## config.mk

```make
export PLATFORM = asap7
export DESIGN_NAME = spy_readout_ctrl
export DESIGN_NICKNAME = d
export VERILOG_FILES = /design/src/rtl/spy_readout_ctrl.sv
export SDC_FILE = /design/constraint.sdc
export NUM_CORES = 1
export LEC_CHECK = 0
export BUFFER_PORTS_ARGS = -buffer_cell BUFx4_ASAP7_75t_R
export CAP_MARGIN = 15
export CORE_ASPECT_RATIO = 1.4
export CORE_UTILIZATION = 58
export CORNER = BC
export CTS_CLUSTER_SIZE = 25
export DETAILED_ROUTE_END_ITERATION = 8
export GPL_TIMING_DRIVEN = 0
export PLACE_DENSITY = 0.93
export SYNTH_ARGS = -nofsm -noshare
export SYNTH_HDL_FRONTEND = slang
export SYNTH_SLANG_ARGS = --single-unit
```

## constraint.sdc

```tcl
# times in ps, capacitances in fF
create_clock -name clock -period 500 [get_ports clock]
set_clock_uncertainty 5 [all_clocks]
set_input_delay 75 -clock clock [delete_from_list [all_inputs] [get_ports clock]]
set_output_delay 75 -clock clock [all_outputs]
set_load 1 [all_outputs]
```

## src/rtl/spy_readout_ctrl.sv

```systemverilog
// Spy buffer readout controller: gates writes into the spy memory and,
// on a freeze request, dumps the stored words oldest-first over a handshake.
module spy_readout_ctrl #(
  parameter int WIDTH     = 6,
  parameter int DATAWIDTH = 64
) (
  input  logic                 clock,
  input  logic                 reset,
  input  logic                 spy_write_req,
  input  logic                 freeze_req,
  output logic                 mem_write_enable,
  input  logic [WIDTH-1:0]     mem_write_pointer,
  output logic                 mem_read_enable,
  output logic [WIDTH-1:0]     mem_read_addr,
  input  logic [DATAWIDTH-1:0] mem_read_data,
  output logic [DATAWIDTH-1:0] out_data,
  output logic                 out_valid,
  input  logic                 out_ready,
  output logic                 out_last,
  output logic                 frozen,
  output logic                 done,
  output logic [15:0]          dropped_count
);

  typedef enum logic [2:0] {
    S_IDLE,
    S_FREEZE,
    S_READ,
    S_WAIT,
    S_PRESENT,
    S_DONE
  } state_t;

  localparam logic [WIDTH:0] FULL = {1'b1, {WIDTH{1'b0}}};
  localparam logic [WIDTH:0] ONE  = {{WIDTH{1'b0}}, 1'b1};

  state_t           state;
  state_t           state_nx;
  logic [WIDTH:0]   occupancy;
  logic [WIDTH:0]   remaining;
  logic [WIDTH-1:0] rd_addr;
  logic             xfer;

  assign mem_write_enable = spy_write_req
                          && (state == S_IDLE)
                          && !freeze_req;
  assign xfer = (state == S_PRESENT) && out_ready;
  assign mem_read_addr = rd_addr;

  always_ff @(posedge clock or posedge reset) begin
    if (reset) state <= S_IDLE;
    else       state <= state_nx;
  end

  always_comb begin
    state_nx = state;
    unique case (state)
      S_IDLE:    if (freeze_req) state_nx = S_FREEZE;
      S_FREEZE:  state_nx = (occupancy == '0) ? S_DONE : S_READ;
      S_READ:    state_nx = S_WAIT;
      S_WAIT:    state_nx = S_PRESENT;
      S_PRESENT: if (out_ready)
                   state_nx = (remaining == ONE) ? S_DONE : S_READ;
      S_DONE:    state_nx = S_IDLE;
      default:   state_nx = S_IDLE;
    endcase
  end

  always_comb begin
    mem_read_enable = (state == S_READ);
    out_valid       = (state == S_PRESENT);
    out_last        = (state == S_PRESENT) && (remaining == ONE);
    frozen          = (state != S_IDLE);
    done            = (state == S_DONE);
  end

  // Occupancy survives a dump so the same window can be re-read.
  always_ff @(posedge clock or posedge reset) begin
    if (reset) begin
      occupancy     <= '0;
      dropped_count <= '0;
    end else begin
      if (mem_write_enable && occupancy != FULL)
        occupancy <= occupancy + ONE;
      if (spy_write_req && !mem_write_enable && dropped_count != 16'hFFFF)
        dropped_count <= dropped_count + 16'd1;
    end
  end

  always_ff @(posedge clock or posedge reset) begin
    if (reset) begin
      rd_addr   <= '0;
      remaining <= '0;
      out_data  <= '0;
    end else begin
      if (state == S_FREEZE) begin
        rd_addr   <= mem_write_pointer - occupancy[WIDTH-1:0];
        remaining <= occupancy;
      end
      if (state == S_WAIT)
        out_data <= mem_read_data;
      if (xfer) begin
        rd_addr   <= rd_addr + 1'b1;
        remaining <= remaining - ONE;
      end
    end
  end

endmodule

```

Yosys cells after proc, flatten, opt, wreduce, memory -nomap -nowiden
Cells that the tools add are included.
{"block": "op_classes", "mux": 9, "addsub": 5, "n_eq_ne": 10, "reduce_logical": 14}
{"op": "16-bit by 1-bit adder with 16-bit output, second input constant", "n": 1}
{"op": "16-bit inequality test, second input constant", "n": 1}
{"op": "3-bit case mux with 5 select lines", "n": 1}
{"op": "7-bit 2-to-1 mux", "n": 2}
{"op": "3-bit 2-to-1 mux", "n": 4}
{"op": "6-bit 2-to-1 mux", "n": 2}
{"op": "7-bit by 1-bit adder with 7-bit output, second input constant", "n": 1}
{"op": "7-bit by 1-bit == test with 1-bit output, second input constant", "n": 1}
{"op": "1-bit logical AND", "n": 7}
{"op": "7-bit zero test", "n": 1}
{"op": "7-bit inequality test, second input constant", "n": 1}
{"op": "7-bit by 1-bit subtractor with 7-bit output, second input constant", "n": 1}
{"op": "6-bit by 1-bit adder with 6-bit output, second input constant", "n": 1}
{"op": "3-bit by 2-bit == test with 1-bit output, second input constant", "n": 2}
{"op": "3-bit == test, second input constant", "n": 2}
{"op": "6-bit subtractor", "n": 1}
{"op": "3-bit by 1-bit == test with 1-bit output, second input constant", "n": 1}
{"op": "3-bit zero test", "n": 1}
{"op": "3-bit nonzero test", "n": 1}
{"op": "1-bit zero test", "n": 2}
{"op": "2-bit by 1-bit inequality test with 1-bit output, second input constant", "n": 1}
{"op": "2-bit inequality test, second input constant", "n": 1}
{"op": "2-bit AND reduction", "n": 1}
{"op": "2-bit nonzero test", "n": 1}
{"block": "totals", "reg_bits": 103, "out_inout_bits": 92, "input_bits": 75, "word_cells": 44}

Depth between registers and ports, before layout
Gate-level depths: netlist (run 1).
{"block": "depth", "ltp_word": 6, "ltp_mapped": 7, "ltp_nobuf": 6}

Worst setup path before layout (run 1)
No wires, ideal clock.
{"block": "synth_path", "kind": "reg-to-reg", "start": "reg dropped_count[1]", "end": "reg dropped_count[11]", "required_ps": 479.8, "path_stages_with_launch": 8, "setup_time_ps": 15.2, "slack_ps": 269.0, "path_buffers": 2, "arrival_time_ps": 210.8, "period_less_slack_ps": 231.0, "cell_sequence": "DFFASRHQNx1 OR5x1 BUFx3 OR4x2 OAI21x1 BUFx6f OR4x2 XNOR2x1"}
{"block": "synth_via", "elab_chain_len": 2, "word_cells_on_any_way": 3, "classes_between": "add/sub: 1; eq/ne: 1; reduce/logical: 1"}
{"element": "start, declared", "line": "22", "source": "output logic [15:0] dropped_count"}
{"element": "start signal, assigned", "line": "86", "source": "dropped_count <= dropped_count + 16'd1;"}
{"element": "parallel branches: the longest is 2 deep, another holds 16-bit by 1-bit adder with 16-bit output"}
Parallel ways; which one is timed is not known.
A chain may end at the register's enable or synchronous reset.

Worst setup path in the final report (run 1)
{"block": "layout_path", "start": "reg state[1]", "end": "out mem_write_enable"}
{"block": "layout_via", "elab_chain_len": 3}
{"element": "start, declared", "line": "37", "source": "state_t state;"}
{"element": "start signal, assigned", "line": "52", "source": "else state <= state_nx;"}
{"element": "3-bit zero test", "line": "45", "source": "&& (state == S_IDLE)"}
{"element": "1-bit logical AND", "line": "45"}
{"element": "1-bit logical AND", "line": "46", "source": "&& !freeze_req;"}
{"element": "end, declared", "line": "11", "source": "output logic mem_write_enable,"}
Every way passes these cells.

==> impl_metrics.yaml, run 1 <==
outcome:
  status: "complete, no violations"
die:
  die_area_um2: 184.2
  core_um2: 131.2
  std_cell_rows: 50
  die_h_um: 15.66
  initial_utilization: 0.5894
  ioPinCount: 167
  die_w_um: 11.76
sta:
  slew_headroom: 0.6812
  tightestPinTransition_ps: 102.0
  drv_slew: 0
  fmax_ghz: 3.736
  final.setup.tns_ps: 0
  finalCritPeriodShare: 0.5353
  setup_viol: 0
  hold_viol: 0
  period_needed_ps: 267.7
  rsz0062_at_grt: "no"
layout:
  drive_above_1_share: 0.4321
  stdcell_count: 917
  diodes: 0
  nets: 888
  syn_to_final_growth_pct: 34.51
  post-route-util: 0.7929
clocking:
  cts_tree: "done"
  cts_setup_buffers: 0
  ctsHtreeMaxLevel: 3
  ctsHoldBuffers: 0
  post_cts_resize_count: 0
  path_clk_slew_ps: 22
  cts_root_buf: "BUFx4"
  cts_max_path_buffers: 2
  cts.sinks: 103
  clkLatencyLatePin_ps: 51
  numCtsBuffers: 9
detailed_routing:
  drc: 0
  routed_wl_um: 1674
  via_per_inst: 6.225
  drt-wirelength-per-cell_um: 1.826
  drt-pass1-iter-count: 3
  drt_iter0_markers: 137
  vias: 5708
  ant_nets: 0
critical_path:
  cp-end-kind: "primary output"
  worstPathRequired_ps: 420
  arrival_ps: 188
  cp_slowest_stage_delay_ps: 41
  cp_cell_sequence: "BUFx2 -> NAND3x1 -> OR2x2 -> NOR2x1 -> BUFx4"
  crit_fanout: 8
  cp_slowest_cell: "DFFASRHQNx1"
  critPathLaunch: "state[1]"
  path_class: "flop to primary output"
  crit_buf_inv: 2
  r2r_start: "dropped_count[0]"
  path_delay_family: "simple AND/OR/NAND/NOR gates"
  cp-start-kind: "flop"
job:
  maxCapViolCount: 0
global_route:
  grt_max_degree: 43
  grt_util_all_layers: 0.1129
  grt_pass1_wl_um: 2686
  grt_pass1_vias: 5515
  overflow: 0
placed_design:
  dpl.cell_count: 901
  dpl.hpwl_um: 1357
  numPortBuffers: 163
  gp_congestion: 0.5491
power_and_ir_drop:
  p_seq_frac: 0.357
  netSwitchingPower_uw: 634.6
  swShare: 0.3478
  ir_drop_mv: 5.367
  power_density_mw_per_mm2: 17540
  p_comb_frac: 0.542
  p_clk_frac: 0.101
  internal_power_mw: 1.190
  power.leakage_nw: 56.89
synthesis:
  async_flop_share: 1.000
  synth_flop_cell: "DFFASRHQNx1"
  synthCells: 534
  ys_types: 39
  ys_seq_area_frac: 0.5048
  yosysWarnings: 1
  ys_ff_latch: 103
  synth.avg_cell_area_um2: 0.1448
  synth.cell_area_um2: 77.35
hold_path:
  min_from: "dropped_count[15]"
  holdCritPathClass: "flop to flop"
[synthesized netlist by cell type, drive strengths merged, types with 2 or more instances]
| cell type | instances | area [um2] |
|---|---|---|
| AND2 | 12 | 1.050 |
| AND3 | 6 | 0.5249 |
| AND4 | 4 | 0.4082 |
| AO21 | 8 | 0.6998 |
| AOI21 | 2 | 0.2333 |
| AOI211 | 2 | 0.3499 |
| AOI22 | 2 | 0.2916 |
| BUF | 30 | 2.304 |
| DFFASRHQN | 103 | 39.05 |
| INV | 104 | 4.549 |
| MAJ | 3 | 0.3937 |
| NAND2 | 77 | 6.736 |
| NAND3 | 2 | 0.3208 |
| NOR2 | 8 | 0.6998 |
| OA21 | 77 | 7.859 |
| OA211 | 5 | 0.5832 |
| OA221 | 2 | 0.4666 |
| OAI21 | 12 | 1.400 |
| OR2 | 6 | 0.5249 |
| OR3 | 24 | 2.377 |
| OR4 | 8 | 0.8894 |
| OR5 | 4 | 0.4666 |
| XNOR2 | 18 | 2.931 |
| XOR2 | 6 | 0.9623 |
[placed cells by master (no fill, tap or decap), types with 4 or more instances in the layout]
cell	n
OR5x1	4
OR3x1	17
AND4x1	4
TIEHIx1	103
INVx1	103
AND2x2	12
DFFASRHQNx1	103
XOR2x2	6
BUFx4	172
AND3x1	6
OR4x2	5
OA21x2	77
NOR2x1	8
NAND2x1	77
OR3x4	6
OA211x2	5
OAI21x1	12
BUFx2	28
AO21x1	8
OR2x2	6
XNOR2x2	15
[final cells by class]
cell class	instances	area (um2)
Tie cell	103	4.505
Timing Repair Buffer	165	17.28
Fill cell	607	27.18
Tap cell	100	2.916
Buffer	30	2.304
Multi-Input combinational cell	296	31.41
Sequential cell	103	39.05
Clock buffer	13	1.531
Clock inverter	3	0.4957
Inverter	104	4.564
[flip-flops by register name, summed over array words and instances, names as in the netlist]
register       flops
dropped_count     16
out_data          64
state              3
mem_read_addr      6
occupancy          7
remaining          7
[power by group through the flow]
stage	Clock, mW	Combinational [mW]	Sequential [mW]
after global routing	0.194	1.03	0.661
after CTS	0.185	0.991	0.652
after floorplan	0	0.681	0.651
after detailed placement	0	0.988	0.662
final	0.184	0.989	0.652
after global placement	0	0.967	0.662
[cell families after synthesis]
logic type / Yosys count / synth area share
buf+inv: 134 / 0.08860
fa+ha+maj: 4 / 0.007729
other cells: 1 / 0.0005655
simple gates: 152 / 0.1825
flops: 103 / 0.5048
compound gates: 116 / 0.1655
xor+xnor: 24 / 0.05033
[layer usage]
layer / routed length, um / share of wire / global-route usage
M2: 510 / 0.30 / 0.2393
M3: 869 / 0.52 / 0.2430
M4: 202 / 0.12 / 0.02732
M5: 92 / 0.055 / 0.04100
M6: 0 / 0 / 0
M7: 0 / 0 / 0
[stage by stage]
step           hold WS, ps  total power, mW  setup WS [ps]  cell area [um2]
2_1_floorplan        33.03            1.332          230.6            81.81
3_3_place_gp         34.10            1.629          168.5            101.4
3_5_place_dp         35.91            1.650          252.3            102.0
4_1_cts              36.26            1.828          230.6            104.0
5_1_grt              32.58            1.885          223.1            104.0
6_report             36.36            1.825          232.3            104.0
[worst paths after layout]
path / slack (ps) / cells past startpoint / end
setup reg to reg: 248 / 7 / dropped_count[7]
max in group asynchronous: 373 / 3 / mem_read_addr[4]
hold reg to reg: 36 / 1 / dropped_count[15]
hold / removal: 36 / 1 / dropped_count[15]
setup / recovery: 232 / 5 / mem_write_enable
min in group asynchronous: 41 / 2 / out_data[44]
Power figures use the tool's default switching activity.
==> inputs of run 2 (changes only) <==
--- a/config.mk
+++ b/config.mk
@@ -8,12 +8,12 @@
 export BUFFER_PORTS_ARGS = -buffer_cell BUFx4_ASAP7_75t_R
 export CAP_MARGIN = 15
 export CORE_ASPECT_RATIO = 1.4
-export CORE_UTILIZATION = 58
+export CORE_UTILIZATION = 49
 export CORNER = BC
 export CTS_CLUSTER_SIZE = 25
 export DETAILED_ROUTE_END_ITERATION = 8
 export GPL_TIMING_DRIVEN = 0
-export PLACE_DENSITY = 0.93
+export PLACE_DENSITY = 0.85
 export SYNTH_ARGS = -nofsm -noshare
 export SYNTH_HDL_FRONTEND = slang
 export SYNTH_SLANG_ARGS = --single-unit
==> constraint.sdc (replaced) <==
# times in ps, capacitances in fF
create_clock -name clock -period 228 [get_ports clock]
set_clock_uncertainty 5 [all_clocks]
set_input_delay 34.2 -clock clock [delete_from_list [all_inputs] [get_ports clock]]
set_output_delay 34.2 -clock clock [all_outputs]
set_load 1 [all_outputs]
==> run 2 against run 1 <==
Die area is 16% higher. Wire length is 8.5% higher. Combinational power is 130% higher. Setup slack worse by 230 ps. Power is 130% higher. Critical path depth is 2 higher. Cell area is 6.6% higher. Hold slack worse by 30 ps. Core utilization is 7.4 points lower. Sequential power is 120% higher. Register-to-register slack worse by 250 ps. Critical path type is now flop to flop. Critical endpoint is now dropped_count[2].
==> impl_metrics.yaml, run 2 (synthesis gave the netlist of run 1 again) <==
sta:
  setup_viol: 0
  drv_slew: 0
  finalCritPeriodShare: 0.9886
  final.setup.tns_ps: 0
  period_needed_ps: 225.4
  hold_viol: 0
  fmax_ghz: 4.437
  rsz0062_at_grt: "no"
  slew_headroom: 0.7424
  tightestPinTransition_ps: 82.44
  finalWorstSetupSlack_ps: 2.597
detailed_routing:
  ant_nets: 0
  routed-wl-m3_um: 972
  route.layer.m2.wl_um: 598
  routed_wl_um: 1817
  drt-wirelength-per-cell_um: 1.810
  m4WireLength_um: 173
  drc: 0
  drt-pass1-iter-count: 3
  vias: 6088
  drt_iter0_markers: 95
  via_per_inst: 6.064
critical_path:
  path_class: "flop to flop"
  arrival_ps: 260
  crit_fanout: 7
  cp-end-kind: "flop"
  worstPathRequired_ps: 262
  cp-start-kind: "flop"
power_and_ir_drop:
  power.leakage_nw: 61.40
  power_density_mw_per_mm2: 37120
  ir_drop_mv: 15.40
clocking:
  cts_max_path_buffers: 2
  cts_tree: "done"
  cts_root_buf: "BUFx4"
  numCtsBuffers: 9
  cts.sinks: 103
  path_clk_slew_ps: 27
  ctsHtreeMaxLevel: 3
  clkLatencyLatePin_ps: 52
die:
  die_h_um: 16.87
  die_area_um2: 212.8
  std_cell_rows: 54
  initial_utilization: 0.5012
  core_um2: 154.3
  ioPinCount: 167
  die_w_um: 12.62
placed_design:
  gp_congestion: 0.5485
  dpl_cell_area_um2: 102.3
  place_ws_ps: -17.46
  dpl.hpwl_um: 1360
  dpl.cell_count: 909
  numPortBuffers: 163
global_route:
  grt_pass1_wl_um: 2950
  grt_pass1_vias: 6026
  overflow: 0
  grt_max_degree: 42
  grt_util_all_layers: 0.1041
layout:
  regMostFlops: "out_data"
  mostFrequentLayoutCells: "172 x BUFx4, 103 x INVx1, 103 x DFFASRHQNx1, 103 x TIEHIx1, 91 x BUFx2"
  largest_reg_flops: 64
  nFillCells: 681
  drive_above_1_share: 0.4833
  nets: 967
  final_common_cell: "BUFx4"
  fin_area_um2: 110.9
  stdcell_count: 1004
  largestRegisters: "out_data x64, dropped_count x16"
  diodes: 0
  syn_to_final_growth_pct: 43.36
job:
  maxCapViolCount: 0
hold_path:
  holdCritPathClass: "input port to flop"
outcome:
  status: "complete, no violations"
[run 2: stage by stage]
step	utilization	hold WS, ps	power (mW)
floorplan	-	33.03	2.916
global placement	0.6584	34.12	3.570
detailed placement	0.6626	34.64	3.616
CTS	0.7129	6.403	4.082
global route	0.7185	4.704	4.254
finish	0.7185	6.112	4.116
[run 2: area by class of cell]
class,instances,area (um2),area share
Buffer,30,2.493,0.02249
Clock buffer,11,1.327,0.01197
Clock inverter,5,0.9769,0.008810
Inverter,104,4.564,0.04116
Multi-Input combinational cell,296,31.54,0.2844
Sequential cell,103,39.05,0.3521
Tap cell,108,3.149,0.02840
Tie cell,103,4.505,0.04063
Timing Repair Buffer,244,23.28,0.2100
[run 2: where the power goes]
group	internal, mW	total [mW]	switching [mW]
Sequential	1.16	1.42	0.261
Clock	0.166	0.416	0.251
Combinational	1.34	2.28	0.938
Total	2.67	4.12	1.45
[run 2: path summary, 6_finish.rpt]
kind                            cells past startpoint  slack, ps               from           endpoint
worst min register to register                      1         35  dropped_count[15]  dropped_count[15]
worst max-delay path                                7          3   dropped_count[0]   dropped_count[2]
min in group asynchronous                           3          8              reset       out_data[44]
worst min-delay path                                3          6  mem_read_data[42]       out_data[42]
worst max register to register                      7          3   dropped_count[0]   dropped_count[2]
max in group asynchronous                           5        114              reset       occupancy[2]
[run 2: worst max-delay path: stages, from the launching register on]
cell	delay (ps)
DFFASRHQNx1	47
OR5x1	34
BUFx3	18
OR4x2	37
OAI21x1	16
BUFx6f	17
OR3x4	16
XNOR2x2	20
[run 2: what timing repair did]
item / 4_1_cts / 5_1_grt
pin swaps: 2 / 4
endpoints found under the hold margin: 86 / 0
hold buffers: 66 / 0
gates resized for setup: 2 / 4
setup endpoints to repair: 15 / 11
setup buffers: 5 / 8
[run 2: per-layer routing]
layer	part of all wire	GRT usage
M7	0	0
M6	0	0
M5	0.040	0.02660
M4	0.095	0.02658
M3	0.53	0.2344
M2	0.33	0.2166
==> inputs of run 3 (changes only) <==
--- a/config.mk
+++ b/config.mk
@@ -14,6 +14,8 @@
 export DETAILED_ROUTE_END_ITERATION = 8
 export GPL_TIMING_DRIVEN = 0
 export PLACE_DENSITY = 0.85
+export SKIP_CTS_REPAIR_TIMING = 1
+export SLEW_MARGIN = 20
 export SYNTH_ARGS = -nofsm -noshare
 export SYNTH_HDL_FRONTEND = slang
 export SYNTH_SLANG_ARGS = --single-unit
==> constraint.sdc (replaced) <==
# times in ps, capacitances in fF
create_clock -name clock -period 228 [get_ports clock]
set_clock_uncertainty 5 [all_clocks]
set_input_delay 11.4 -clock clock [delete_from_list [all_inputs] [get_ports clock]]
set_output_delay 11.4 -clock clock [all_outputs]
set_load 1 [all_outputs]
==> run 3 against run 2 <==
The run now ends with hold timing, setup timing unresolved. Count of clock-buffer cells in the layout stayed put. Sequential share of layout area fell by 2.4 points. Flip-flop and latch count stayed put. Die area is the same. Core utilization rose by 5.4 points. First-iteration DRC count rose by 2.1%. Critical endpoint is now dropped_count[10]. Largest power group unchanged.
==> impl_metrics.yaml, run 3 (synthesis gave the netlist of run 1 again) <==
sta:
  fmax_ghz: 4.299
  finalWorstSetupSlack_ps: -4.590
  drv_slew: 0
  hold_viol: 15
  slew_headroom: 0.7821
  period_needed_ps: 232.6
  setup_viol: 9
  finalCritPeriodShare: 1.020
  rsz0062_at_grt: "yes"
  final.setup.tns_ps: -25.70
  holdWs_ps: -2.775
  tightestPinTransition_ps: 69.73
critical_path:
  cp_slowest_stage_delay_ps: 52
  crit_fanout: 7
  arrival_ps: 266
  worstPathRequired_ps: 261
  path_delay_family: "simple AND/OR/NAND/NOR gates"
  cp-start-kind: "flop"
  cp_slowest_cell: "DFFASRHQNx1"
  path_class: "flop to flop"
  cp-end-kind: "flop"
  crit_buf_inv: 2
  cp_cell_sequence: "OR5x1 -> BUFx3 -> OR4x2 -> OAI21x1 -> BUFx6f -> OR3x4 -> XNOR2x2"
job:
  maxCapViolCount: 0
outcome:
  status: "finished with violations"
  violations: "hold timing, setup timing"
layout:
  nets: 1087
  largestRegisters: "out_data x64, dropped_count x16"
  diodes: 0
  syn_to_final_growth_pct: 54.04
  largest_reg_flops: 64
  final_common_cell: "BUFx2"
  regMostFlops: "out_data"
  drive_above_1_share: 0.5433
  stdcell_count: 1124
  mostFrequentLayoutCells: "215 x BUFx2, 172 x BUFx4, 103 x INVx1, 103 x DFFASRHQNx1, 103 x TIEHIx1"
  nFillCells: 645
  post-route-util: 0.7721
clocking:
  numCtsBuffers: 9
  cts_root_buf: "BUFx4"
  clkLatencyLatePin_ps: 50
  cts.sinks: 103
  cts_max_path_buffers: 2
  ctsHtreeMaxLevel: 3
  path_clk_slew_ps: 26
  cts_tree: "done"
placed_design:
  place_ws_ps: -17.90
  dpl.hpwl_um: 1340
  gp_congestion: 0.5410
  numPortBuffers: 163
  dpl.cell_count: 909
detailed_routing:
  routed_wl_um: 2098
  ant_nets: 0
  drt_iter0_markers: 97
  vias: 6773
  drc: 0
  drt-pass1-iter-count: 4
  via_per_inst: 6.026
  drt-wirelength-per-cell_um: 1.867
global_route:
  grt_pass1_vias: 5586
  grt_util_all_layers: 0.09642
  grt_pass1_wl_um: 2718
  overflow: 0
  grt_max_degree: 43
die:
  std_cell_rows: 54
  ioPinCount: 167
  core_um2: 154.3
  initial_utilization: 0.5012
  die_h_um: 16.87
  die_area_um2: 212.8
  die_w_um: 12.62
power_and_ir_drop:
  power.leakage_nw: 66.14
  power_mw: 4.220
  power_density_mw_per_mm2: 35410
  ir_drop_mv: 14.38
hold_path:
  holdCritPathClass: "input port to flop"
## run 3: path summary, 6_finish.rpt
kind	to	cells after the start	slack [ps]	startpoint
max in group asynchronous	remaining[2]	6	151	reset
min reg2reg	dropped_count[15]	1	35	dropped_count[15]
max reg2reg	dropped_count[10]	7	-5	dropped_count[0]
min	out_data[29]	4	-3	mem_read_data[29]
min in group asynchronous	out_data[39]	5	8	reset
max	dropped_count[10]	7	-5	dropped_count[0]
## run 3: layout make-up
type / count / area, um2 / share of cell area
Tap cell: 108 / 3.149 / 0.02643
Clock inverter: 5 / 0.9331 / 0.007832
Timing Repair Buffer: 364 / 32.00 / 0.2686
Tie cell: 103 / 4.505 / 0.03781
Sequential cell: 103 / 39.05 / 0.3277
Clock buffer: 11 / 1.225 / 0.01028
Buffer: 30 / 2.304 / 0.01933
Inverter: 104 / 4.578 / 0.03842
Multi-Input combinational cell: 296 / 31.41 / 0.2636
## run 3: power breakdown
| group | switching, mW | leakage (nW) | total [mW] | internal, mW |
|---|---|---|---|---|
| Combinational | 0.976 | 52.3 | 2.38 | 1.41 |
| Clock | 0.252 | 1.42 | 0.404 | 0.151 |
| Sequential | 0.271 | 12.4 | 1.43 | 1.16 |
| Total | 1.50 | 66.1 | 4.22 | 2.72 |
## run 3: worst register-to-register path, stage by stage, from the launching register on
cell and delay [ps]:
DFFASRHQNx1 52, OR5x1 37, BUFx3 18, OR4x2 37
OAI21x1 18, BUFx6f 17, OR3x4 17, XNOR2x2 20
## run 3: stage by stage
step                hold WS (ps)  instance area, um2
floorplan                  10.69               81.81
global placement           28.21               101.6
detailed placement         28.27               102.3
CTS                       -28.42               104.4
global route              -4.010               119.1
finish                    -2.775               119.1
## run 3: layer usage
metal  track usage  wire length [um]  share of wire  up-vias
M7               0                 0              0        -
M6               0                 0              0        0
M5         0.03330                90          0.043        0
M4         0.02548               206          0.098       94
M3          0.2047              1144           0.55      484
M2          0.2071               657           0.31     3667
M1               -                 -              -     2528
